The PDK used here is ASAP7 with modified .lib files: the timing, capacitance and power values were changed, while the .lef, .gds and wire RC files are unchanged. All results below are for the modified .lib, and differ from what the original PDK gives.

## config.mk

```make
export PLATFORM = asap7
export DESIGN_NAME = vcop_issue
export DESIGN_NICKNAME = d
export VERILOG_FILES = /design/src/rtl/vcop_issue.sv
export SDC_FILE = /design/constraint.sdc
export NUM_CORES = 1
export LEC_CHECK = 0
export BC_NLDM_LIB_FILES = /design/modified/asap7sc7p5t_AO_RVT_FF_nldm_211120.lib /design/modified/asap7sc7p5t_INVBUF_RVT_FF_nldm_220122.lib /design/modified/asap7sc7p5t_OA_RVT_FF_nldm_211120.lib /design/modified/asap7sc7p5t_SIMPLE_RVT_FF_nldm_211120.lib /design/modified/asap7sc7p5t_SEQ_RVT_FF_nldm_220123.lib
export BUFFER_PORTS_ARGS = -buffer_cell BUFx2_ASAP7_75t_R
export CAP_MARGIN = 10
export CORE_MARGIN = 0.75
export CORE_UTILIZATION = 54
export CORNER = BC
export DETAILED_ROUTE_END_ITERATION = 12
export PLACE_DENSITY = 0.91
export SLEW_MARGIN = 20
export SYNTH_ARGS = -nofsm -noshare
export SYNTH_HDL_FRONTEND = slang
export SYNTH_SLANG_ARGS = --single-unit
```

## constraint.sdc

```tcl
# times in ps, capacitances in fF
create_clock -name clk -period 240 [get_ports clk]
set_input_delay 0 -clock clk [delete_from_list [all_inputs] [get_ports clk]]
set_output_delay 0 -clock clk [all_outputs]
set_load 5 [all_outputs]
```

## src/rtl/vcop_issue.sv

```systemverilog
// Scalar-side issue unit for the vector coprocessor: budget-timed hold of one vector op.
// Optional macro VCOP_BACK2BACK_EN lets the next vector op follow the last held cycle directly.
module vcop_issue #(
   parameter int unsigned LAT_CFG  = 1,
   parameter int unsigned LAT_ALU  = 2,
   parameter int unsigned LAT_MUL  = 4,
   parameter int unsigned LAT_RED  = 8,
   parameter int unsigned LAT_SLDU = 4,
   parameter int unsigned LAT_LD   = 3,
   parameter int unsigned LAT_ST   = 3,
   parameter logic [31:0] NOP      = 32'h0000_0013
) (
   input  logic        clk,
   input  logic        nrst,
   input  logic        id_valid,
   input  logic [31:0] id_instr,
   output logic        id_stall,
   output logic [4:0]  rf_raddr1,
   output logic [4:0]  rf_raddr2,
   input  logic [31:0] rf_rdata1,
   input  logic [31:0] rf_rdata2,
   output logic [31:0] op_instr_base,
   output logic [31:0] xreg_out1,
   output logic [31:0] xreg_out2,
   output logic        vbusy,
   output logic        vdone,
   output logic [1:0]  dbg_state
);

   // Handshake: an ID instruction advances on a rising edge when id_valid=1 and id_stall=0;
   // a vector instruction is accepted on exactly that edge, and only from IDLE (or the
   // last held cycle when back-to-back issue is enabled).

   localparam logic [6:0] OPC_OPV = 7'b1010111;
   localparam logic [6:0] OPC_LD  = 7'b0000111;
   localparam logic [6:0] OPC_ST  = 7'b0100111;

   localparam logic [3:0] L_CFG  = 4'(LAT_CFG);
   localparam logic [3:0] L_ALU  = 4'(LAT_ALU);
   localparam logic [3:0] L_MUL  = 4'(LAT_MUL);
   localparam logic [3:0] L_RED  = 4'(LAT_RED);
   localparam logic [3:0] L_SLDU = 4'(LAT_SLDU);
   localparam logic [3:0] L_LD   = 4'(LAT_LD);
   localparam logic [3:0] L_ST   = 4'(LAT_ST);

   typedef enum logic [1:0] {
      ST_IDLE  = 2'd0,
      ST_EXEC  = 2'd1,
      ST_DRAIN = 2'd2
   } state_t;

   state_t      state;
   logic [3:0]  cnt;

   logic [6:0]  opcode;
   logic [2:0]  funct3;
   logic [5:0]  funct6;
   logic        is_opv;
   logic        is_vec;
   logic        is_opm;
   logic        accept;
   logic        last_cycle;
   logic [3:0]  lat;
   logic        unused_instr_bits;

   assign opcode = id_instr[6:0];
   assign funct3 = id_instr[14:12];
   assign funct6 = id_instr[31:26];

   assign is_opv = (opcode == OPC_OPV);
   assign is_vec = is_opv || (opcode == OPC_LD) || (opcode == OPC_ST);
   assign is_opm = (funct3 == 3'b010) || (funct3 == 3'b110);

   assign rf_raddr1 = id_instr[19:15];
   assign rf_raddr2 = id_instr[24:20];

   // vd and vm do not influence issue timing
   assign unused_instr_bits = ^{id_instr[11:7], id_instr[25]};

   assign last_cycle = (state == ST_EXEC) && (cnt == 4'd0);
   assign dbg_state  = state;

   // Latency class, highest priority first: memory, config, multiply, reduction, slide, ALU
   always_comb begin
      lat = L_ALU;
      if (opcode == OPC_LD) begin
         lat = L_LD;
      end else if (opcode == OPC_ST) begin
         lat = L_ST;
      end else if (funct3 == 3'b111) begin
         lat = L_CFG;
      end else if (is_opm && (funct6[5:3] == 3'b100)) begin
         lat = L_MUL;
      end else if (is_opm && (funct6[5:3] == 3'b000)) begin
         lat = L_RED;
      end else if ((funct6 == 6'b001110) || (funct6 == 6'b001111)) begin
         lat = L_SLDU;
      end
   end

   assign accept = id_valid && is_vec;

   always_comb begin
      id_stall = 1'b0;
      case (state)
         ST_IDLE:  id_stall = 1'b0;
`ifdef VCOP_BACK2BACK_EN
         ST_EXEC:  id_stall = id_valid && !last_cycle;
`else
         ST_EXEC:  id_stall = id_valid;
`endif
         ST_DRAIN: id_stall = id_valid;
         default:  id_stall = 1'b0;
      endcase
   end

   // vdone is registered against the value cnt is about to take, so it lines up with cnt==0
   always_ff @(posedge clk or negedge nrst) begin
      if (!nrst) begin
         state         <= ST_IDLE;
         cnt           <= 4'd0;
         op_instr_base <= NOP;
         xreg_out1     <= 32'd0;
         xreg_out2     <= 32'd0;
         vbusy         <= 1'b0;
         vdone         <= 1'b0;
      end else begin
         case (state)
            ST_IDLE: begin
               vdone <= 1'b0;
               if (accept) begin
                  state         <= ST_EXEC;
                  cnt           <= lat - 4'd1;
                  op_instr_base <= id_instr;
                  xreg_out1     <= rf_rdata1;
                  xreg_out2     <= rf_rdata2;
                  vbusy         <= 1'b1;
                  vdone         <= (lat == 4'd1);
               end
            end
            ST_EXEC: begin
               if (cnt != 4'd0) begin
                  cnt   <= cnt - 4'd1;
                  vdone <= (cnt == 4'd1);
               end else begin
`ifdef VCOP_BACK2BACK_EN
                  if (accept) begin
                     state         <= ST_EXEC;
                     cnt           <= lat - 4'd1;
                     op_instr_base <= id_instr;
                     xreg_out1     <= rf_rdata1;
                     xreg_out2     <= rf_rdata2;
                     vbusy         <= 1'b1;
                     vdone         <= (lat == 4'd1);
                  end else begin
                     state         <= ST_IDLE;
                     op_instr_base <= NOP;
                     vbusy         <= 1'b0;
                     vdone         <= 1'b0;
                  end
`else
                  state         <= ST_DRAIN;
                  op_instr_base <= NOP;
                  vbusy         <= 1'b0;
                  vdone         <= 1'b0;
`endif
               end
            end
            ST_DRAIN: begin
               state <= ST_IDLE;
               vdone <= 1'b0;
            end
            default: begin
               state         <= ST_IDLE;
               cnt           <= 4'd0;
               op_instr_base <= NOP;
               vbusy         <= 1'b0;
               vdone         <= 1'b0;
            end
         endcase
      end
   end

endmodule

```

## asap7_excerpts/config.mk

```make
# Some lines of asap7/config.mk
# A value set with ?= is a default, which the design's own settings replace.
export DONT_USE_CELLS          = *x1p*_ASAP7* *xp*_ASAP7*
export DONT_USE_CELLS          += SDF* ICG*
export IO_PLACER_H             ?= M4
export IO_PLACER_V             ?= M5
export MIN_ROUTING_LAYER       ?= M2
export MIN_CLK_ROUTING_LAYER   ?= M4
export MAX_ROUTING_LAYER       ?= M7
```

## asap7_excerpts/tech.lef

```lef
# Some lines of asap7/lef/asap7_tech_1x_201209.lef
LAYER M1
  TYPE ROUTING ;
  DIRECTION VERTICAL ;
  PITCH 0.036 ;
  WIDTH 0.018 ;
END M1
LAYER M2
  TYPE ROUTING ;
  DIRECTION HORIZONTAL ;
  WIDTH 0.018 ;
  PITCH 0.045 0.036 ;
END M2
LAYER M3
  TYPE ROUTING ;
  DIRECTION VERTICAL ;
  PITCH 0.036 ;
  WIDTH 0.018 ;
END M3
LAYER M4
  TYPE ROUTING ;
  DIRECTION HORIZONTAL ;
  PITCH 0.048 ;
  WIDTH 0.024 ;
END M4
LAYER M5
  TYPE ROUTING ;
  DIRECTION VERTICAL ;
  PITCH 0.048 ;
  WIDTH 0.024 ;
END M5
LAYER M6
  TYPE ROUTING ;
  DIRECTION HORIZONTAL ;
  PITCH 0.064 ;
  WIDTH 0.032 ;
END M6
LAYER M7
  TYPE ROUTING ;
  DIRECTION VERTICAL ;
  PITCH 0.064 ;
  WIDTH 0.032 ;
  TYPE ROUTING ;
  DIRECTION VERTICAL ;
END M7
# Some lines of asap7/lef/asap7sc7p5t_28_R_1x_220121a.lef
SITE asap7sc7p5t
  CLASS CORE ;
  SIZE 0.054 BY 0.270 ;
END asap7sc7p5t
```

## asap7_excerpts/setRC.tcl

```tcl
# Some lines of asap7/setRC.tcl
# kohm/um and fF/um, for estimates until the routed wires are extracted.
set_layer_rc -layer M2 -resistance 4.62311E-02 -capacitance 1.84542E-01
set_layer_rc -layer M3 -resistance 3.63251E-02 -capacitance 1.53955E-01
set_layer_rc -layer M4 -resistance 2.03083E-02 -capacitance 1.89434E-01
set_layer_rc -layer M5 -resistance 1.93005E-02 -capacitance 1.71593E-01
set_layer_rc -layer M6 -resistance 1.18619E-02 -capacitance 1.76146E-01
set_layer_rc -layer M7 -resistance 1.25311E-02 -capacitance 1.47030E-01
set_wire_rc -signal -resistance 3.23151E-02 -capacitance 1.73323E-01
set_wire_rc -clock -resistance 5.13971E-02 -capacitance 1.44549E-01
```

## asap7_excerpts/modified/cells.lib

```liberty
/* Modified .lib (not the original ASAP7 values) */
/* Excerpt of the modified library that the flow read. It holds, for a selection of cell families,
   the type with the most instances after synthesis of the first run. Some cells of the worst setup
   path after layout of the first run are included. Some of that path's arcs have their delay table,
   with only the index points near the path's slews and loads. Where several tables fit an arc's
   edges, the slowest sets its delay; tables that set no delay on this path are left out. Further
   tables are examples, with their first few index points only. Units and nominal conditions, the
   same in each file, are given once. Other cells, attributes and tables are omitted. */
/* /design/modified/asap7sc7p5t_AO_RVT_FF_nldm_211120.lib (modified) */
library (asap7sc7p5t_AO_RVT_FF_nldm_211120) {
  delay_model : table_lookup;
  capacitive_load_unit (1,ff);
  leakage_power_unit : "1pW";
  time_unit : "1ps";
  voltage_unit : "1V";
  input_threshold_pct_fall : 50;
  input_threshold_pct_rise : 50;
  nom_voltage : 0.77;
  output_threshold_pct_fall : 50;
  output_threshold_pct_rise : 50;
  slew_lower_threshold_pct_fall : 10;
  slew_lower_threshold_pct_rise : 10;
  slew_upper_threshold_pct_fall : 90;
  slew_upper_threshold_pct_rise : 90;
  lu_table_template (delay_template_7x7_x1) {
    variable_1 : input_net_transition;
    variable_2 : total_output_net_capacitance;
  }
  power_lut_template (power_template_7x7_x1) {
    variable_1 : input_transition_time;
    variable_2 : total_output_net_capacitance;
  }
  cell (AO21x1_ASAP7_75t_R) {
    area : 0.08748;
    leakage_power () {
      value : 63.1516;
    }
    pin (Y) {
      direction : output;
      function : "(A1 * A2) + (B)";
      max_capacitance : 46.08;
      internal_power () {
        related_pin : "B";
        when : "(!A1 * !A2)";
        rise_power (power_template_7x7_x1) {
          index_1 ("5, 10");
          index_2 ("0.72, 1.44");
          values ( \
            "0.134528, 0.140857", \
            "0.128069, 0.133276" \
          );
        }
      }
    }
    pin (A1) {
      direction : input;
      capacitance : 0.905212;
      rise_capacitance : 0.905212;
      fall_capacitance : 0.892932;
    }
    pin (A2) {
      direction : input;
      capacitance : 0.925893;
      rise_capacitance : 0.925893;
      fall_capacitance : 0.925641;
    }
    pin (B) {
      direction : input;
      capacitance : 0.926316;
      rise_capacitance : 0.915154;
      fall_capacitance : 0.926316;
    }
  }
  cell (AO22x2_ASAP7_75t_R) {
    area : 0.1458;
    pin (Y) {
      direction : output;
      function : "(A1 * A2) + (B1 * B2)";
      max_capacitance : 92.16;
      timing () {
        related_pin : "B1";
        timing_sense : positive_unate;
        timing_type : combinational;
        when : "(!A1 * A2 * B2)";
        cell_fall (delay_template_7x7_x1) {
          index_1 ("80, 160");
          index_2 ("1.44, 2.88, 5.76");
          values ( \
            "27.129, 29.1271, 32.3242", \
            "35.3127, 37.5079, 40.8914" \
          );
        }
      }
    }
    pin (A1) {
      direction : input;
      capacitance : 0.836148;
      rise_capacitance : 0.836148;
      fall_capacitance : 0.835627;
    }
    pin (A2) {
      direction : input;
      capacitance : 0.908767;
      rise_capacitance : 0.897909;
      fall_capacitance : 0.908767;
    }
    pin (B1) {
      direction : input;
      capacitance : 0.889696;
      rise_capacitance : 0.889696;
      fall_capacitance : 0.878682;
    }
    pin (B2) {
      direction : input;
      capacitance : 0.947198;
      rise_capacitance : 0.947198;
      fall_capacitance : 0.947146;
    }
  }
}
/* /design/modified/asap7sc7p5t_INVBUF_RVT_FF_nldm_220122.lib (modified) */
library (asap7sc7p5t_INVBUF_RVT_FF_nldm_211120) {
  lu_table_template (delay_template_7x7_x1) {
    variable_1 : input_net_transition;
    variable_2 : total_output_net_capacitance;
  }
  cell (BUFx2_ASAP7_75t_R) {
    area : 0.0729;
    leakage_power () {
      value : 82.6297;
    }
    pin (Y) {
      direction : output;
      function : "A";
      max_capacitance : 92.16;
      timing () {
        related_pin : "A";
        timing_sense : positive_unate;
        timing_type : combinational;
        cell_fall (delay_template_7x7_x1) {
          index_1 ("5, 10");
          index_2 ("1.44, 2.88");
          values ( \
            "7.3673, 8.58303", \
            "8.26815, 9.48481" \
          );
        }
      }
    }
    pin (A) {
      direction : input;
      capacitance : 0.836711;
      rise_capacitance : 0.836711;
      fall_capacitance : 0.836224;
    }
  }
  cell (INVx1_ASAP7_75t_R) {
    area : 0.04374;
    leakage_power () {
      value : 27.7238;
    }
    pin (Y) {
      direction : output;
      function : "!A";
      max_capacitance : 46.08;
    }
    pin (A) {
      direction : input;
      capacitance : 0.984551;
      rise_capacitance : 0.984496;
      fall_capacitance : 0.984551;
    }
  }
  cell (INVx4_ASAP7_75t_R) {
    area : 0.08748;
    pin (Y) {
      direction : output;
      function : "!A";
      max_capacitance : 184.32;
      timing () {
        related_pin : "A";
        timing_sense : negative_unate;
        timing_type : combinational;
        cell_fall (delay_template_7x7_x1) {
          index_1 ("40, 80, 160");
          index_2 ("2.88, 5.76, 11.52, 23.04");
          values ( \
            "5.97736, 8.52461, 12.4012, 18.2332", \
            "7.39526, 10.7568, 15.8871, 23.7559", \
            "8.86202, 13.3757, 20.2, 30.6497" \
          );
        }
      }
    }
    pin (A) {
      direction : input;
      capacitance : 3.73435;
      rise_capacitance : 3.73435;
      fall_capacitance : 3.72904;
    }
  }
}
/* /design/modified/asap7sc7p5t_OA_RVT_FF_nldm_211120.lib (modified) */
library (asap7sc7p5t_OA_RVT_FF_nldm_211120) {
  lu_table_template (delay_template_7x7_x1) {
    variable_1 : input_net_transition;
    variable_2 : total_output_net_capacitance;
  }
  cell (OA21x2_ASAP7_75t_R) {
    area : 0.10206;
    leakage_power () {
      value : 87.6108;
    }
    pin (Y) {
      direction : output;
      function : "(A1 * B) + (A2 * B)";
      max_capacitance : 92.16;
      timing () {
        related_pin : "A1";
        timing_sense : positive_unate;
        timing_type : combinational;
        cell_rise (delay_template_7x7_x1) {
          index_1 ("5, 10, 20");
          index_2 ("1.44, 2.88, 5.76");
          values ( \
            "8.67905, 10.0833, 12.4887", \
            "9.49003, 10.8946, 13.2981", \
            "11.0449, 12.435, 14.8336" \
          );
        }
      }
    }
    pin (A1) {
      direction : input;
      capacitance : 0.8657;
      rise_capacitance : 0.854168;
      fall_capacitance : 0.8657;
    }
    pin (A2) {
      direction : input;
      capacitance : 0.907886;
      rise_capacitance : 0.907886;
      fall_capacitance : 0.907789;
    }
    pin (B) {
      direction : input;
      capacitance : 0.890849;
      rise_capacitance : 0.890849;
      fall_capacitance : 0.880953;
    }
  }
}
/* /design/modified/asap7sc7p5t_SIMPLE_RVT_FF_nldm_211120.lib (modified) */
library (asap7sc7p5t_SIMPLE_RVT_FF_nldm_250407) {
  lu_table_template (delay_template_7x7) {
    variable_1 : input_net_transition;
    variable_2 : total_output_net_capacitance;
  }
  power_lut_template (power_template_7x7) {
    variable_1 : input_transition_time;
    variable_2 : total_output_net_capacitance;
  }
  cell (AND2x2_ASAP7_75t_R) {
    area : 0.08748;
    cell_leakage_power : 119.72;
    leakage_power () {
      value : 119.72;
    }
    pin (Y) {
      direction : output;
      function : "(A * B)";
      max_capacitance : 92.16;
      timing () {
        related_pin : "A";
        timing_sense : positive_unate;
        timing_type : combinational;
        cell_rise (delay_template_7x7) {
          index_1 ("5, 10, 20");
          index_2 ("1.44, 2.88");
          values ( \
            "8.50268, 9.9586", \
            "9.07021, 10.5247", \
            "10.0831, 11.5453" \
          );
        }
      }
      internal_power () {
        related_pin : "B";
        rise_power (power_template_7x7) {
          index_1 ("5, 10, 20");
          index_2 ("1.44, 2.88, 5.76");
          values ( \
            "0.802689, 0.829494, 0.855293", \
            "0.790551, 0.813981, 0.842391", \
            "0.775277, 0.789769, 0.8202" \
          );
        }
      }
    }
    pin (A) {
      direction : input;
      capacitance : 0.825669;
      rise_capacitance : 0.825669;
      fall_capacitance : 0.809185;
    }
    pin (B) {
      direction : input;
      capacitance : 0.842436;
      rise_capacitance : 0.841163;
      fall_capacitance : 0.842436;
    }
  }
  cell (NAND2x1_ASAP7_75t_R) {
    area : 0.08748;
    cell_leakage_power : 62.7996;
    leakage_power () {
      value : 62.7996;
    }
    pin (Y) {
      direction : output;
      function : "(!A) + (!B)";
      max_capacitance : 46.08;
    }
    pin (A) {
      direction : input;
      capacitance : 1.62926;
      rise_capacitance : 1.62926;
      fall_capacitance : 1.57842;
    }
    pin (B) {
      direction : input;
      capacitance : 1.63163;
      rise_capacitance : 1.6292;
      fall_capacitance : 1.63163;
    }
  }
  cell (NAND2x2_ASAP7_75t_R) {
    area : 0.1458;
    pin (Y) {
      direction : output;
      function : "(!A) + (!B)";
      max_capacitance : 92.16;
      timing () {
        related_pin : "B";
        timing_sense : negative_unate;
        timing_type : combinational;
        cell_rise (delay_template_7x7) {
          index_1 ("10, 20, 40");
          index_2 ("5.76, 11.52, 23.04");
          values ( \
            "12.6464, 19.654, 33.4638", \
            "15.6762, 22.707, 36.5532", \
            "20.6535, 28.8941, 42.8074" \
          );
        }
      }
    }
    pin (A) {
      direction : input;
      capacitance : 3.16963;
      rise_capacitance : 3.16963;
      fall_capacitance : 3.07465;
    }
    pin (B) {
      direction : input;
      capacitance : 3.35486;
      rise_capacitance : 3.3491;
      fall_capacitance : 3.35486;
    }
  }
  cell (NOR2x1_ASAP7_75t_R) {
    area : 0.08748;
    cell_leakage_power : 33.4872;
    leakage_power () {
      value : 33.4872;
    }
    pin (Y) {
      direction : output;
      function : "(!A * !B)";
      max_capacitance : 46.08;
    }
    pin (A) {
      direction : input;
      capacitance : 1.32912;
      rise_capacitance : 1.28436;
      fall_capacitance : 1.32912;
    }
    pin (B) {
      direction : input;
      capacitance : 1.34711;
      rise_capacitance : 1.34711;
      fall_capacitance : 1.34472;
    }
  }
  cell (NOR2x2_ASAP7_75t_R) {
    area : 0.1458;
    pin (Y) {
      direction : output;
      function : "(!A * !B)";
      max_capacitance : 92.16;
      timing () {
        related_pin : "A";
        timing_sense : negative_unate;
        timing_type : combinational;
        cell_fall (delay_template_7x7) {
          index_1 ("20, 40");
          index_2 ("1.44, 2.88");
          values ( \
            "10.5013, 12.7596", \
            "13.5019, 16.4723" \
          );
        }
      }
    }
    pin (A) {
      direction : input;
      capacitance : 2.57214;
      rise_capacitance : 2.48731;
      fall_capacitance : 2.57214;
    }
    pin (B) {
      direction : input;
      capacitance : 2.71643;
      rise_capacitance : 2.71643;
      fall_capacitance : 2.71128;
    }
  }
  cell (OR4x1_ASAP7_75t_R) {
    area : 0.10206;
    cell_leakage_power : 53.9492;
    leakage_power () {
      value : 53.9492;
    }
    pin (Y) {
      direction : output;
      function : "(A) + (B) + (C) + (D)";
      max_capacitance : 46.08;
      timing () {
        related_pin : "A";
        timing_sense : positive_unate;
        timing_type : combinational;
        cell_rise (delay_template_7x7) {
          index_1 ("5, 10");
          index_2 ("0.72, 1.44");
          values ( \
            "9.66634, 11.6622", \
            "11.0475, 13.0457" \
          );
        }
      }
    }
    pin (A) {
      direction : input;
      capacitance : 0.886856;
      rise_capacitance : 0.886856;
      fall_capacitance : 0.884763;
    }
    pin (B) {
      direction : input;
      capacitance : 0.828421;
      rise_capacitance : 0.812894;
      fall_capacitance : 0.828421;
    }
    pin (C) {
      direction : input;
      capacitance : 0.826651;
      rise_capacitance : 0.809549;
      fall_capacitance : 0.826651;
    }
    pin (D) {
      direction : input;
      capacitance : 0.851098;
      rise_capacitance : 0.832505;
      fall_capacitance : 0.851098;
    }
  }
  cell (TIEHIx1_ASAP7_75t_R) {
    area : 0.04374;
    cell_leakage_power : 0.795658;
    leakage_power () {
      value : 0.795658;
    }
    pin (H) {
      direction : output;
      function : "1";
    }
  }
}
/* /design/modified/asap7sc7p5t_SEQ_RVT_FF_nldm_220123.lib (modified) */
library (asap7sc7p5t_SEQ_RVT_FF_nldm_220123) {
  lu_table_template (delay_template_7x7) {
    variable_1 : input_net_transition;
    variable_2 : total_output_net_capacitance;
  }
  power_lut_template (passive_power_template_7x1) {
    variable_1 : input_transition_time;
  }
  cell (DFFASRHQNx1_ASAP7_75t_R) {
    area : 0.37908;
    leakage_power () {
      value : 240.245;
    }
    pin (QN) {
      direction : output;
      function : "IQN";
      max_capacitance : 46.08;
      timing () {
        related_pin : "CLK";
        timing_sense : non_unate;
        timing_type : rising_edge;
        cell_rise (delay_template_7x7) {
          index_1 ("10, 20");
          index_2 ("11.52, 23.04");
          values ( \
            "58.4674, 82.7343", \
            "60.604, 84.8713" \
          );
        }
      }
    }
    pin (CLK) {
      direction : input;
      capacitance : 0.633972;
      rise_capacitance : 0.633972;
      fall_capacitance : 0.633727;
      internal_power () {
        when : "(!D * !RESETN * !SETN * !QN)";
        rise_power (passive_power_template_7x1) {
          index_1 ("5, 10");
          values ( \
            "0.38802, 0.382406" \
          );
        }
      }
    }
    pin (D) {
      direction : input;
      capacitance : 0.785521;
      rise_capacitance : 0.785521;
      fall_capacitance : 0.781844;
    }
    pin (RESETN) {
      direction : input;
      capacitance : 1.01167;
      rise_capacitance : 1.01167;
      fall_capacitance : 1.00838;
    }
    pin (SETN) {
      direction : input;
      capacitance : 1.46722;
      rise_capacitance : 1.46426;
      fall_capacitance : 1.46722;
    }
    ff (IQN,IQNN) {
      clear : "!SETN";
      clocked_on : "CLK";
      next_state : "!D";
      preset : "!RESETN";
    }
  }
}
```

The following results are with the modified .lib, not the original.
# The excerpt's cells in the synthesized netlist of the first run
[synth_cell_usage]
columns = ["lib_cell", "count", "total_area_um2"]
rows = [
  ["INVx1", 107, 4.680],
  ["DFFASRHQNx1", 104, 39.424],
  ["AO21x1", 67, 5.861],
  ["AND2x2", 66, 5.774],
  ["AO22x2", 24, 3.499],
  ["BUFx2", 24, 1.750],
  ["NAND2x1", 9, 0.787],
  ["OA21x2", 6, 0.612],
  ["NOR2x1", 3, 0.262],
  ["NAND2x2", 2, 0.292],
  ["OR4x1", 2, 0.204],
  ["NOR2x2", 1, 0.146],
  ["INVx4", 1, 0.087],
  ["TIEHIx1", 1, 0.044],
  ["types not in the excerpt (24)", 36, 4.651],
  ["all cells", 453, 68.074],
]

# Slew, load and delay along the final worst setup path of the first run
# With extracted wires. A load is pins plus wire; the timer also models wire resistance, so a delay can differ from the table's value at that load.
[layout_launch]
path_kind = "reg-to-reg"
launch_clock_arrival_ps = 29.7
[layout_arcs]
columns = ["lib_cell", "arc", "edge_in_out", "input_wire_delay_ps", "input_slew_ps", "output_load_fF", "cell_delay_ps", "out_arrival_ps"]
rows = [
  ["DFFASRHQNx1", "CLK to QN", "rise to rise", 0.0, 16.4, 12.61, 61.2, 91.0],
  ["INVx4", "A to Y", "rise to fall", 1.9, 68.5, 8.07, 11.6, 104.5],
  ["NAND2x2", "B to Y", "fall to rise", 0.9, 17.4, 7.85, 17.2, 122.6],
  ["NOR2x2", "A to Y", "rise to fall", 0.5, 34.0, 2.12, 13.8, 136.9],
  ["AO21x2", "B to Y", "fall to fall", 0.3, 14.9, 37.48, 39.7, 176.9],
  ["AO22x2", "B1 to Y", "fall to fall", 16.0, 92.8, 0.96, 27.7, 220.7],
  ["BUFx2", "A to Y", "fall to fall", 0.1, 7.0, 1.21, 7.5, 228.3],
]
[layout_capture]
t_arrival_ps = 228.4
required_time_ps = 266.3
path_slack_ps = 37.9

The following results are with the modified .lib, not the original.
==> qor.csv, run 1 <==
stage,metric,value,unit
worst_setup_path,r2r_slack,38,ps
detailed_routing,drtAntennaViolNets,0,
layout,fillers,339,
pwr,power_frac_clock,0.169,
synthesis,syn_area,68.1,um2
worst_setup_path,critPathCaptureType,flop,
synthesis,synth_top_area_share,0.579,
flow_run,max_cap_viol_count,0,
detailed_routing,m2_length,614,um
pwr,leakage,59.1,nW
floorplanning,core,124,um2
cts,cts.sinks,104,
sta,max_slew_margin,0.572,
grt,gr-total-overflow,0,
synthesis,ys_types,38,
detailed_routing,vias_per_cell,6.38,
layout,seqCellArea,39.4,um2
layout,final_cell_mix,"519 x BUFx2, 107 x INVx1, 104 x DFFASRHQNx1, 104 x TIEHIx1, 67 x AO21x1",
sta,hold_violations,0,
floorplanning,num_rows,41,
pwr,irDropWorstVdd,0.0127,V
sta,tns,0,ps
detailed_routing,drc,0,
placement,io_buffer_count,209,
sta,period_share,0.842,
synthesis,synthFlopType,DFFASRHQNx1,
synthesis,ys_warn_count,1,
pwr,power.switching_fraction,0.418,
cts,cts_root_buf,BUFx4,
min_path,hp-class,in2reg,
pwr,p_switching,1.07,mW
grt,grt_max_degree,89,
worst_setup_path,path_class,reg2reg,
floorplanning,start_util,0.550,
cts,clk_latency,30,ps
cts,cts_hold_buf,169,
synthesis,netlist_top_cells_area,"DFFASRHQNx1 58%, AO21x1 8.6%, AND2x2 8.5%",
sta,maxSlewViolCount,0,
detailed_routing,wl,2.49,mm
synthesis,yosysSeqAreaShare,0.579,
cts,max-clock-path-buffers,2,
layout,area_growth,65.0,%
cts,cts_inserted_buffers,9,
synthesis,synth_top_cell_by_area,DFFASRHQNx1,
synthesis,async_flop_share,1.00,
layout,postLayoutCoreUtil,0.908,
floorplanning,fp.dieW,12.7,um
grt,grt_pass1_wl,2.96,mm
worst_setup_path,worstPathRequired,266,ps
layout,multiInputGateArea,21.2,um2
worst_setup_path,crit_fanout,33,
detailed_routing,m4WireLength,307,um
layout,final_common_cell,BUFx2,
detailed_routing,highest_layer,M5,
sta,worst_slew_pin_slew,137,ps
cts,cts_tree,built,
layout,nets,1160,
synthesis,synth_seq_cells,104,
outcome,outcome,"complete, no violations",
sta,rsz0062_at_grt,false,
pwr,seqPwrFrac,0.358,
grt,grt_pass1_vias,6352,
detailed_routing,vias,7323,
sta,period_minus_slack,202,ps
detailed_routing,drtIter0Drc,125,
detailed_routing,wl_per_cell,2.17,um
pwr,power_density,22800,mW/mm2
detailed_routing,dr.pass1.iters,4,
pwr,p_int,1.49,mW
grt,track_usage,0.141,
synthesis,syn_inst,453,
layout,diodes,0,
sta,skew,3.62,ps
worst_setup_path,cp.arrival,228,ps
placement,dp_hpwl,1.12,mm
worst_setup_path,cp-start-kind,flop,
floorplanning,die_y,12.7,um
cts,cts_resized,0,
sta,fmax,4.95,GHz
floorplanning,die-area,162,um2
cts,cts_setup_buffers,0,
pwr,power_frac_comb,0.473,
placement,place_congestion,0.587,
floorplanning,ioPinCount,210,
pwr,power,2.57,mW
layout,drive_above_1_share,0.610,
sta,finalSetupViolCount,0,
synthesis,syn_area_per_cell,0.150,um2
cts,clk_pin_slew,17,ps
detailed_routing,wl_m3,1.41,mm
cts,htree_levels,3,
[Yosys cell counts (2+ instances only)]
master / instances
OA21x2: 6
BUFx2: 24
AND2x2: 66
OR3x1: 2
AND4x1: 2
OR4x1: 2
AO22x1: 3
AND3x1: 3
NAND2x1: 9
NAND2x2: 2
BUFx6f: 5
NOR2x1: 3
DFFASRHQNx1: 104
AO22x2: 24
OAI21x1: 3
INVx1: 107
AO21x1: 67
[critical path, stage by stage (launching register included)]
cell,delay [ps]
DFFASRHQNx1,61
INVx4,12
NAND2x2,17
NOR2x2,14
AO21x2,40
AO22x2,28
BUFx2,7
[per-stage QoR]
stage               std cells  hold WS, ps  worst slack [ps]  area [um2]
finish                   1148        0.341              37.9         112
global route             1148       -0.767              34.8         112
CTS                      1008        -16.0              53.4         102
detailed placement        823         8.89              62.4        88.3
global placement          823         8.85              66.1        88.3
floorplan                 556        -20.4              86.8        72.6
[state kept, by name (all words and copies together) (netlist names)]
register / flops
cnt: 4
dbg_state: 2
op_instr_base: 32
vbusy: 1
vdone: 1
xreg_out1: 32
xreg_out2: 32
[layer usage]
layer  up-vias  GRT usage
M1        2505          -
M2        3753      0.277
M3         870      0.325
M4         195     0.0309
M5           0     0.0552
M6           0          0
M7           -          0
[worst paths after layout]
check / endpoint / cells past startpoint / start
worst max-delay path: op_instr_base[21] / 6 / dbg_state[0]
worst min-delay path: op_instr_base[5] / 5 / id_instr[5]
worst max register to register: op_instr_base[21] / 6 / dbg_state[0]
worst min register to register: op_instr_base[0] / 1 / op_instr_base[0]
max in group asynchronous: op_instr_base[4] / 5 / nrst
min in group asynchronous: xreg_out2[18] / 4 / nrst
[cell type report]
| type | instances | share of cell area |
|---|---|---|
| Sequential cell | 104 | 0.351 |
| Clock inverter | 5 | 0.00325 |
| Timing Repair Buffer | 525 | 0.343 |
| Clock buffer | 11 | 0.0104 |
| Multi-Input combinational cell | 209 | 0.188 |
| Tie cell | 104 | 0.0405 |
| Inverter | 108 | 0.0425 |
| Tap cell | 82 | 0.0213 |
[power groups by stage]
| stage | clock [mW] | sequential (mW) | combinational, mW |
|---|---|---|---|
| floorplan | 0 | 0.902 | 0.676 |
| global placement | 0 | 0.920 | 0.987 |
| detailed placement | 0 | 0.923 | 0.995 |
| CTS | 0.424 | 0.909 | 1.12 |
| global route | 0.445 | 0.922 | 1.24 |
| finish | 0.434 | 0.917 | 1.21 |
[cells by family after synthesis]
| family | count (synthesis) | share of synthesized area |
|---|---|---|
| buffers and inverters | 139 | 0.109 |
| AO/OA/AOI/OAI | 111 | 0.173 |
| flip-flops | 104 | 0.579 |
| AND/OR/NAND/NOR | 98 | 0.138 |
| other | 1 | 0.000643 |
(Power assumes the default switching activity.)
==> inputs of run 2 (changes only) <==
--- a/config.mk
+++ b/config.mk
@@ -9,10 +9,10 @@
 export BUFFER_PORTS_ARGS = -buffer_cell BUFx2_ASAP7_75t_R
 export CAP_MARGIN = 10
 export CORE_MARGIN = 0.75
-export CORE_UTILIZATION = 54
+export CORE_UTILIZATION = 50
 export CORNER = BC
 export DETAILED_ROUTE_END_ITERATION = 12
-export PLACE_DENSITY = 0.91
+export PLACE_DENSITY = 0.86
 export SLEW_MARGIN = 20
 export SYNTH_ARGS = -nofsm -noshare
 export SYNTH_HDL_FRONTEND = slang
==> constraint.sdc (replaced) <==
# times in ps, capacitances in fF
create_clock -name clk -period 202 [get_ports clk]
set_input_delay 0 -clock clk [delete_from_list [all_inputs] [get_ports clk]]
set_output_delay 0 -clock clk [all_outputs]
set_load 5 [all_outputs]
The following results are with the modified .lib, not the original.
==> run 2 against run 1 <==
Effect of this change:
- the flow now finishes with violations (setup timing)
- sequential power is 18% higher
- total power is 17% higher
- register-to-register slack worse by 49 ps
- combinational power is 19% higher
- die area is 7.0% higher
- count of clock-buffer cells in the layout is 1 lower
- first-iteration DRC count is 0.80% lower
- hold slack better by 1.6 ps
- sequential share of layout area is 0.059 points lower
- cell area is 0.17% higher
- routed wire length is 11% lower
- core utilization is 5.3 points lower
- critical path type unchanged
==> qor.csv, run 2 (same netlist as run 1, synthesis figures left out) <==
stage,metric,value,unit,change
outcome,outcome,"finished, violations left",,"was complete, no violations"
outcome,violations,setup timing,,
cts,cts.sinks,104,,unchanged
sta,hold_slack,1.94,ps,was 0.341 ps
floorplanning,fp.dieW,13.2,um,was 12.7 um
sta,tns,-151,ps,was 0 ps
sta,fmax,4.69,GHz,was 4.95 GHz
worst_setup_path,path_cells,AND2x2 -> AND3x4 -> BUFx3 -> AO22x2 -> BUFx2,,was INVx4 -> NAND2x2 -> NOR2x2 -> AO21x2 -> AO22x2 -> BUFx2
cts,htree_levels,3,,unchanged
floorplanning,start_util,0.517,,was 0.550
sta,finalSetupViolCount,19,,was 0
grt,grt_pass1_wl,2.89,mm,was 2.96 mm
layout,top_regs,"op_instr_base x32, xreg_out1 x32, xreg_out2 x32",,unchanged
flow_run,max_cap_viol_count,0,,unchanged
detailed_routing,vias,7047,,was 7323
layout,drive_above_1_share,0.611,,was 0.610
floorplanning,ioPinCount,210,,unchanged
detailed_routing,wl_per_cell,1.93,um,was 2.17 um
detailed_routing,drtIter0Drc,124,,was 125
grt,track_usage,0.129,,was 0.141
sta,hold_violations,0,,unchanged
worst_setup_path,path_delay_family,flip-flops,,was compound AO/OA/AOI/OAI gates
grt,grt_max_degree,69,,was 89
sta,max_slew_margin,0.503,,was 0.572
worst_setup_path,cp_num_buf_inv,2,,unchanged
sta,maxSlewViolCount,0,,unchanged
min_path,hp-class,in2async,,was in2reg
placement,dp_cells,827,,was 823
worst_setup_path,crit_fanout,68,,was 33
sta,skew,3.29,ps,was 3.62 ps
grt,gr-total-overflow,0,,unchanged
floorplanning,num_rows,42,,was 41
placement,io_buffer_count,209,,unchanged
layout,area_growth,65.3,%,was 65.0%
pwr,power_density,26800,mW/mm2,was 22800 mW/mm2
detailed_routing,vias_per_cell,6.11,,was 6.38
worst_setup_path,worstPathRequired,220,ps,was 266 ps
worst_setup_path,cpPeakStageDelay,57,ps,was 61 ps
floorplanning,die-area,173,um2,was 162 um2
detailed_routing,wl_m3,1.21,mm,was 1.41 mm
pwr,irDropWorstVdd,0.00976,V,was 0.0127 V
worst_setup_path,cp-start-kind,flop,,unchanged
sta,period_minus_slack,213,ps,was 202 ps
sta,period_share,1.06,,was 0.842
cts,clk_latency,29,ps,was 30 ps
sta,fin_ws,-11.1,ps,was 37.9 ps
worst_setup_path,path_class,reg2reg,,unchanged
grt,grt_pass1_vias,5858,,was 6352
cts,cts_root_buf,BUFx4,,unchanged
detailed_routing,m2_length,623,um,was 614 um
layout,layout.cells.non_filler,1153,,was 1148
cts,cts_resized,0,,unchanged
detailed_routing,drtAntennaViolNets,0,,unchanged
worst_setup_path,slowest_stage,DFFASRHQNx1,,unchanged
pwr,leakage,59.3,nW,was 59.1 nW
cts,clk_pin_slew,16,ps,was 17 ps
detailed_routing,drc,0,,unchanged
detailed_routing,m4WireLength,253,um,was 307 um
layout,final_common_cell,BUFx2,,unchanged
layout,diodes,0,,unchanged
placement,dp_hpwl,1.15,mm,was 1.12 mm
cts,cts_setup_buffers,0,,unchanged
cts,max-clock-path-buffers,2,,unchanged
worst_setup_path,critPathCaptureType,flop,,unchanged
layout,postLayoutCoreUtil,0.854,,was 0.908
layout,nets,1163,,was 1160
worst_setup_path,cp.arrival,232,ps,was 228 ps
cts,cts_inserted_buffers,9,,unchanged
floorplanning,die_y,13.2,um,was 12.7 um
detailed_routing,dr.pass1.iters,4,,unchanged
placement,place_congestion,0.575,,was 0.587
layout,final_cell_mix,"520 x BUFx2, 107 x INVx1, 104 x DFFASRHQNx1, 104 x TIEHIx1, 67 x AO21x1",,"was 519 x BUFx2, 107 x INVx1, 104 x DFFASRHQNx1, 104 x TIEHIx1, 67 x AO21x1"
pwr,power,3.01,mW,was 2.57 mW
cts,cts_tree,built,,unchanged
floorplanning,core,132,um2,was 124 um2
sta,worst_slew_pin_slew,159,ps,was 137 ps
detailed_routing,wl,2.22,mm,was 2.49 mm
==> run 2: repair_timing <==
item,CTS,global route
endpoints found under the setup margin,0,0
hold buffers,169,141
hold endpoints to repair,117,64
==> run 2: routing by layer <==
metal | share of wire | vias to the layer above | global-route usage
M5 | 0.059 | 0 | 0.0560
M4 | 0.11 | 160 | 0.0333
M3 | 0.55 | 728 | 0.274
M1 | - | 2510 | -
M7 | 0 | - | 0
M2 | 0.28 | 3649 | 0.269
M6 | 0 | 0 | 0
==> run 2: cell type report <==
| type | count | area (um2) |
|---|---|---|
| clock buffer | 10 | 0.991 |
| tie | 104 | 4.55 |
| tap | 84 | 2.45 |
| inverter | 108 | 4.77 |
| sequential | 104 | 39.4 |
| timing repair buffer | 528 | 38.7 |
| clock inverter | 6 | 0.481 |
| multi-input combinational | 209 | 21.2 |
| fill | 449 | 19.2 |
==> run 2: final timing paths <==
kind | startpoint | to | slack, ps | cells after the start
min in group clk | rf_rdata2[31] | xreg_out2[31] | 2 | 6
max in group asynchronous | nrst | op_instr_base[4] | 164 | 6
worst min-delay path | nrst | op_instr_base[2] | 2 | 6
worst max-delay path | dbg_state[1] | op_instr_base[6] | -11 | 5
worst max register to register | dbg_state[1] | op_instr_base[6] | -11 | 5
worst min register to register | op_instr_base[1] | op_instr_base[1] | 33 | 1
==> run 2: worst reg2reg max path, stage by stage, from the launching register on <==
cell         delay [ps]
DFFASRHQNx1          57
AND2x2               17
AND3x4               23
BUFx3                72
AO22x2               27
BUFx2                 7
==> run 2: where the power goes <==
group | switching [mW] | internal (mW) | total (mW)
Combinational | 0.826 | 0.615 | 1.44
Clock | 0.330 | 0.164 | 0.493
Sequential | 0.101 | 0.975 | 1.08
==> run 2: per-stage QoR <==
step | setup slack, ps | cell area, um2
finish | -11.1 | 112
global route | -7.41 | 112
CTS | 28.6 | 102
detailed placement | 37.9 | 88.4
global placement | 40.5 | 88.4
floorplan | 48.8 | 72.6
==> inputs of run 3 (changes only) <==
--- a/config.mk
+++ b/config.mk
@@ -5,14 +5,16 @@
 export SDC_FILE = /design/constraint.sdc
 export NUM_CORES = 1
 export LEC_CHECK = 0
+export ABC_AREA = 1
 export BC_NLDM_LIB_FILES = /design/modified/asap7sc7p5t_AO_RVT_FF_nldm_211120.lib /design/modified/asap7sc7p5t_INVBUF_RVT_FF_nldm_220122.lib /design/modified/asap7sc7p5t_OA_RVT_FF_nldm_211120.lib /design/modified/asap7sc7p5t_SIMPLE_RVT_FF_nldm_211120.lib /design/modified/asap7sc7p5t_SEQ_RVT_FF_nldm_220123.lib
 export BUFFER_PORTS_ARGS = -buffer_cell BUFx2_ASAP7_75t_R
 export CAP_MARGIN = 10
 export CORE_MARGIN = 0.75
-export CORE_UTILIZATION = 50
+export CORE_UTILIZATION = 51
 export CORNER = BC
 export DETAILED_ROUTE_END_ITERATION = 12
 export PLACE_DENSITY = 0.86
+export SKIP_CTS_REPAIR_TIMING = 1
 export SLEW_MARGIN = 20
 export SYNTH_ARGS = -nofsm -noshare
 export SYNTH_HDL_FRONTEND = slang
The following results are with the modified .lib, not the original.
==> run 3 against run 2 <==
Effect of this change:
- the run ends with hold timing unresolved
- cell area shrank 5.1%
- final cell count decreased by 5.1%
- count of clock-buffer cells in the layout up 2
- sequential cell count unchanged
- critical path type unchanged
- first-iteration DRC count is 4.0% higher
- core utilization decreased by 7.3 points
- critical endpoint is now op_instr_base[22]
- sequential share of layout area rose by 1.9 points
==> qor.csv, run 3 <==
stage,metric,value,unit,change
grt,grt_pass1_vias,5275,,was 5858
layout,final_common_cell,BUFx2,,unchanged
pwr,irDropWorstVdd,0.0112,V,was 0.00976 V
sta,tns,0,ps,was -151 ps
flow_run,max_cap_viol_count,0,,unchanged
grt,track_usage,0.106,,was 0.129
pwr,leakage,56.3,nW,was 59.3 nW
synthesis,synth_seq_cells,104,,unchanged
layout,top_regs,"op_instr_base x32, xreg_out1 x32, xreg_out2 x32",,unchanged
synthesis,synth_most_common_cell,INVx1,,unchanged
layout,drive_above_1_share,0.527,,was 0.611
worst_setup_path,reg2reg_depth,8,,was 5
cts,cts_inserted_buffers,9,,unchanged
pwr,power_density,26200,mW/mm2,was 26800 mW/mm2
detailed_routing,drtIter0Drc,129,,was 124
pwr,power.switching_fraction,0.411,,was 0.417
grt,grt_pass1_wl,2.44,mm,was 2.89 mm
floorplanning,core,137,um2,was 132 um2
detailed_routing,wl,1.88,mm,was 2.22 mm
worst_setup_path,critPathCaptureType,flop,,unchanged
pwr,power_frac_comb,0.424,,was 0.479
cts,max-clock-path-buffers,2,,unchanged
pwr,seqPwrFrac,0.396,,was 0.357
outcome,violations,hold timing,,was setup timing
layout,nets,1103,,was 1163
sta,finalSetupViolCount,0,,was 19
min_path,hp-class,in2reg,,was in2async
worst_setup_path,cp.arrival,197,ps,was 232 ps
synthesis,ys_warn_count,1,,unchanged
worst_setup_path,cp-start-kind,flop,,unchanged
sta,fmax,5.55,GHz,was 4.69 GHz
layout,area_growth,49.8,%,was 65.3%
sta,rsz0062_at_grt,false,,
cts,clk_pin_slew,14,ps,was 16 ps
floorplanning,die_y,13.3,um,was 13.2 um
detailed_routing,wl_per_cell,1.72,um,was 1.93 um
cts,clk_latency,29,ps,about the same
synthesis,synth_top_area_share,0.553,,was 0.579
pwr,p_switching,1.15,mW,was 1.26 mW
sta,period_share,0.891,,was 1.06
cts,cts.sinks,104,,unchanged
detailed_routing,dr.pass1.iters,4,,unchanged
pwr,p_int,1.65,mW,was 1.75 mW
sta,max_slew_margin,0.519,,was 0.503
placement,dp_cells,894,,was 827
min_path,holdPathStages,3,,
placement,io_buffer_count,209,,unchanged
worst_setup_path,cpPeakStageDelay,41,ps,was 57 ps
sta,period_minus_slack,180,ps,was 213 ps
synthesis,synth_top_cell_by_area,DFFASRHQNx1,,unchanged
worst_setup_path,slowest_stage,DFFASRHQNx1,,unchanged
floorplanning,ioPinCount,210,,unchanged
detailed_routing,vias_per_cell,5.84,,was 6.11
grt,gr-total-overflow,0,,unchanged
synthesis,yosysSeqAreaShare,0.553,,was 0.579
layout,final_cell_mix,"395 x BUFx2, 136 x INVx1, 104 x DFFASRHQNx1, 104 x TIEHIx1, 98 x AND2x2",,"was 520 x BUFx2, 107 x INVx1, 104 x DFFASRHQNx1, 104 x TIEHIx1, 67 x AO21x1"
synthesis,async_flop_share,1.00,,unchanged
worst_setup_path,crit_fanout,89,,was 68
detailed_routing,drtAntennaViolNets,0,,unchanged
cts,cts_tree,built,,unchanged
detailed_routing,vias,6387,,was 7047
synthesis,ys_types,22,,was 38
cts,cts_root_buf,BUFx4,,unchanged
pwr,power_frac_clock,0.181,,was 0.164
worst_setup_path,worstPathRequired,219,ps,was 220 ps
grt,grt_max_degree,90,,was 69
floorplanning,fp.dieW,13.3,um,was 13.2 um
layout,layout.cells.non_filler,1094,,was 1153
floorplanning,num_rows,43,,was 42
synthesis,syn_area,71.3,um2,was 68.1 um2
sta,worst_slew_pin_slew,154,ps,was 159 ps
outcome,outcome,"finished, violations left",,unchanged
synthesis,synthFlopType,DFFASRHQNx1,,unchanged
synthesis,syn_area_per_cell,0.137,um2,was 0.150 um2
sta,skew,2.72,ps,was 3.29 ps
sta,hold_violations,70,,was 0
synthesis,syn_inst,519,,was 453
placement,place_congestion,0.574,,was 0.575
synthesis,netlist_top_cells_area,"DFFASRHQNx1 55%, AND2x2 12%, AO21x1 8.3%",,"was DFFASRHQNx1 58%, AO21x1 8.6%, AND2x2 8.5%"
layout,diodes,0,,unchanged
floorplanning,start_util,0.522,,was 0.517
sta,hold_slack,-16.7,ps,was 1.94 ps
synthesis,synth_common_cells,"136 x INVx1, 104 x DFFASRHQNx1, 98 x AND2x2, 68 x AO21x1, 45 x OAI21x1",,"was 107 x INVx1, 104 x DFFASRHQNx1, 67 x AO21x1, 66 x AND2x2"
worst_setup_path,path_cells,AND2x2 -> AND3x1 -> BUFx6f -> AND2x2 -> BUFx2 -> INVx1 -> BUFx2 -> OAI21x1,,was AND2x2 -> AND3x4 -> BUFx3 -> AO22x2 -> BUFx2
floorplanning,die-area,177,um2,was 173 um2
worst_setup_path,path_class,reg2reg,,unchanged
placement,dp_hpwl,1.19,mm,was 1.15 mm
cts,htree_levels,3,,unchanged
sta,maxSlewViolCount,0,,unchanged
detailed_routing,drc,0,,unchanged
## run 3: cell types whose count changed after synthesis, moves of 3 or more
cell	before	now
NAND2x1	9	5
AND3x1	3	7
INVx2	0	3
AND2x2	66	98
AO22x2	24	0
NOR2x1	3	6
INVx1	107	136
OAI21x1	3	45
AO22x1	3	0
## run 3: per-stage QoR
step / utilization / hold WS (ps) / setup slack [ps] / cell area [um2] / power (mW)
2_1_floorplan: - / -20.4 / 54.3 / 75.8 / 1.84
3_3_place_gp: 0.672 / 8.46 / 55.1 / 91.8 / 2.19
3_5_place_dp: 0.672 / 8.49 / 52.5 / 91.8 / 2.21
4_1_cts: 0.683 / -22.8 / 50.3 / 93.3 / 2.70
5_1_grt: 0.782 / -17.2 / 22.9 / 107 / 2.86
6_report: 0.782 / -16.7 / 21.9 / 107 / 2.80
## run 3: logic make-up (layout without fill, tap and decap cells)
group / after synthesis / in the layout / synth area share
compound gates: 122 / 122 / 0.170
buf+inv: 171 / 557 / 0.124
flops: 104 / 104 / 0.553
simple gates: 121 / 121 / 0.152
other cells: 1 / 104 / 0.000614
## run 3: area by class of cell
| cell class | count | area, um2 |
|---|---|---|
| clock inverter | 3 | 0.204 |
| fill | 584 | 29.9 |
| sequential | 104 | 39.4 |
| multi-input combinational | 243 | 23.0 |
| timing repair buffer | 402 | 29.6 |
| clock buffer | 12 | 1.34 |
| tap | 86 | 2.51 |
| inverter | 140 | 6.20 |
| tie | 104 | 4.55 |
## run 3: final timing paths
kind / endpoint / start / slack [ps]
worst max-delay path: op_instr_base[22] / dbg_state[0] / 22
worst min-delay path: xreg_out2[5] / rf_rdata2[5] / -17
worst max register to register: op_instr_base[22] / dbg_state[0] / 22
worst min register to register: op_instr_base[18] / op_instr_base[18] / 30
max in group asynchronous: xreg_out1[2] / nrst / 151
min in group asynchronous: cnt[2] / nrst / -13
## run 3: routing by layer
metal	global-route usage	vias up	wire length [um]	share of wire
M1	-	2387	-	-
M2	0.230	3299	554	0.29
M3	0.201	571	989	0.53
M4	0.0479	130	233	0.12
M5	0.0500	0	101	0.054
M6	0	0	0	0
M7	0	-	0	0
## run 3: power groups by stage
| stage | registers, mW | clock network [mW] | logic [mW] |
|---|---|---|---|
| 2_1_floorplan | 1.11 | 0 | 0.733 |
| 3_3_place_gp | 1.12 | 0 | 1.08 |
| 3_5_place_dp | 1.12 | 0 | 1.09 |
| 4_1_cts | 1.11 | 0.505 | 1.09 |
| 5_1_grt | 1.12 | 0.529 | 1.22 |
| 6_report | 1.11 | 0.505 | 1.19 |
## run 3: worst max-delay path: cells and delay by family (launching register included)
family | cells | cell delay [ps]
compound gates | 1 | 3
buf+inv | 4 | 29
flops | 1 | 41
simple gates | 3 | 47
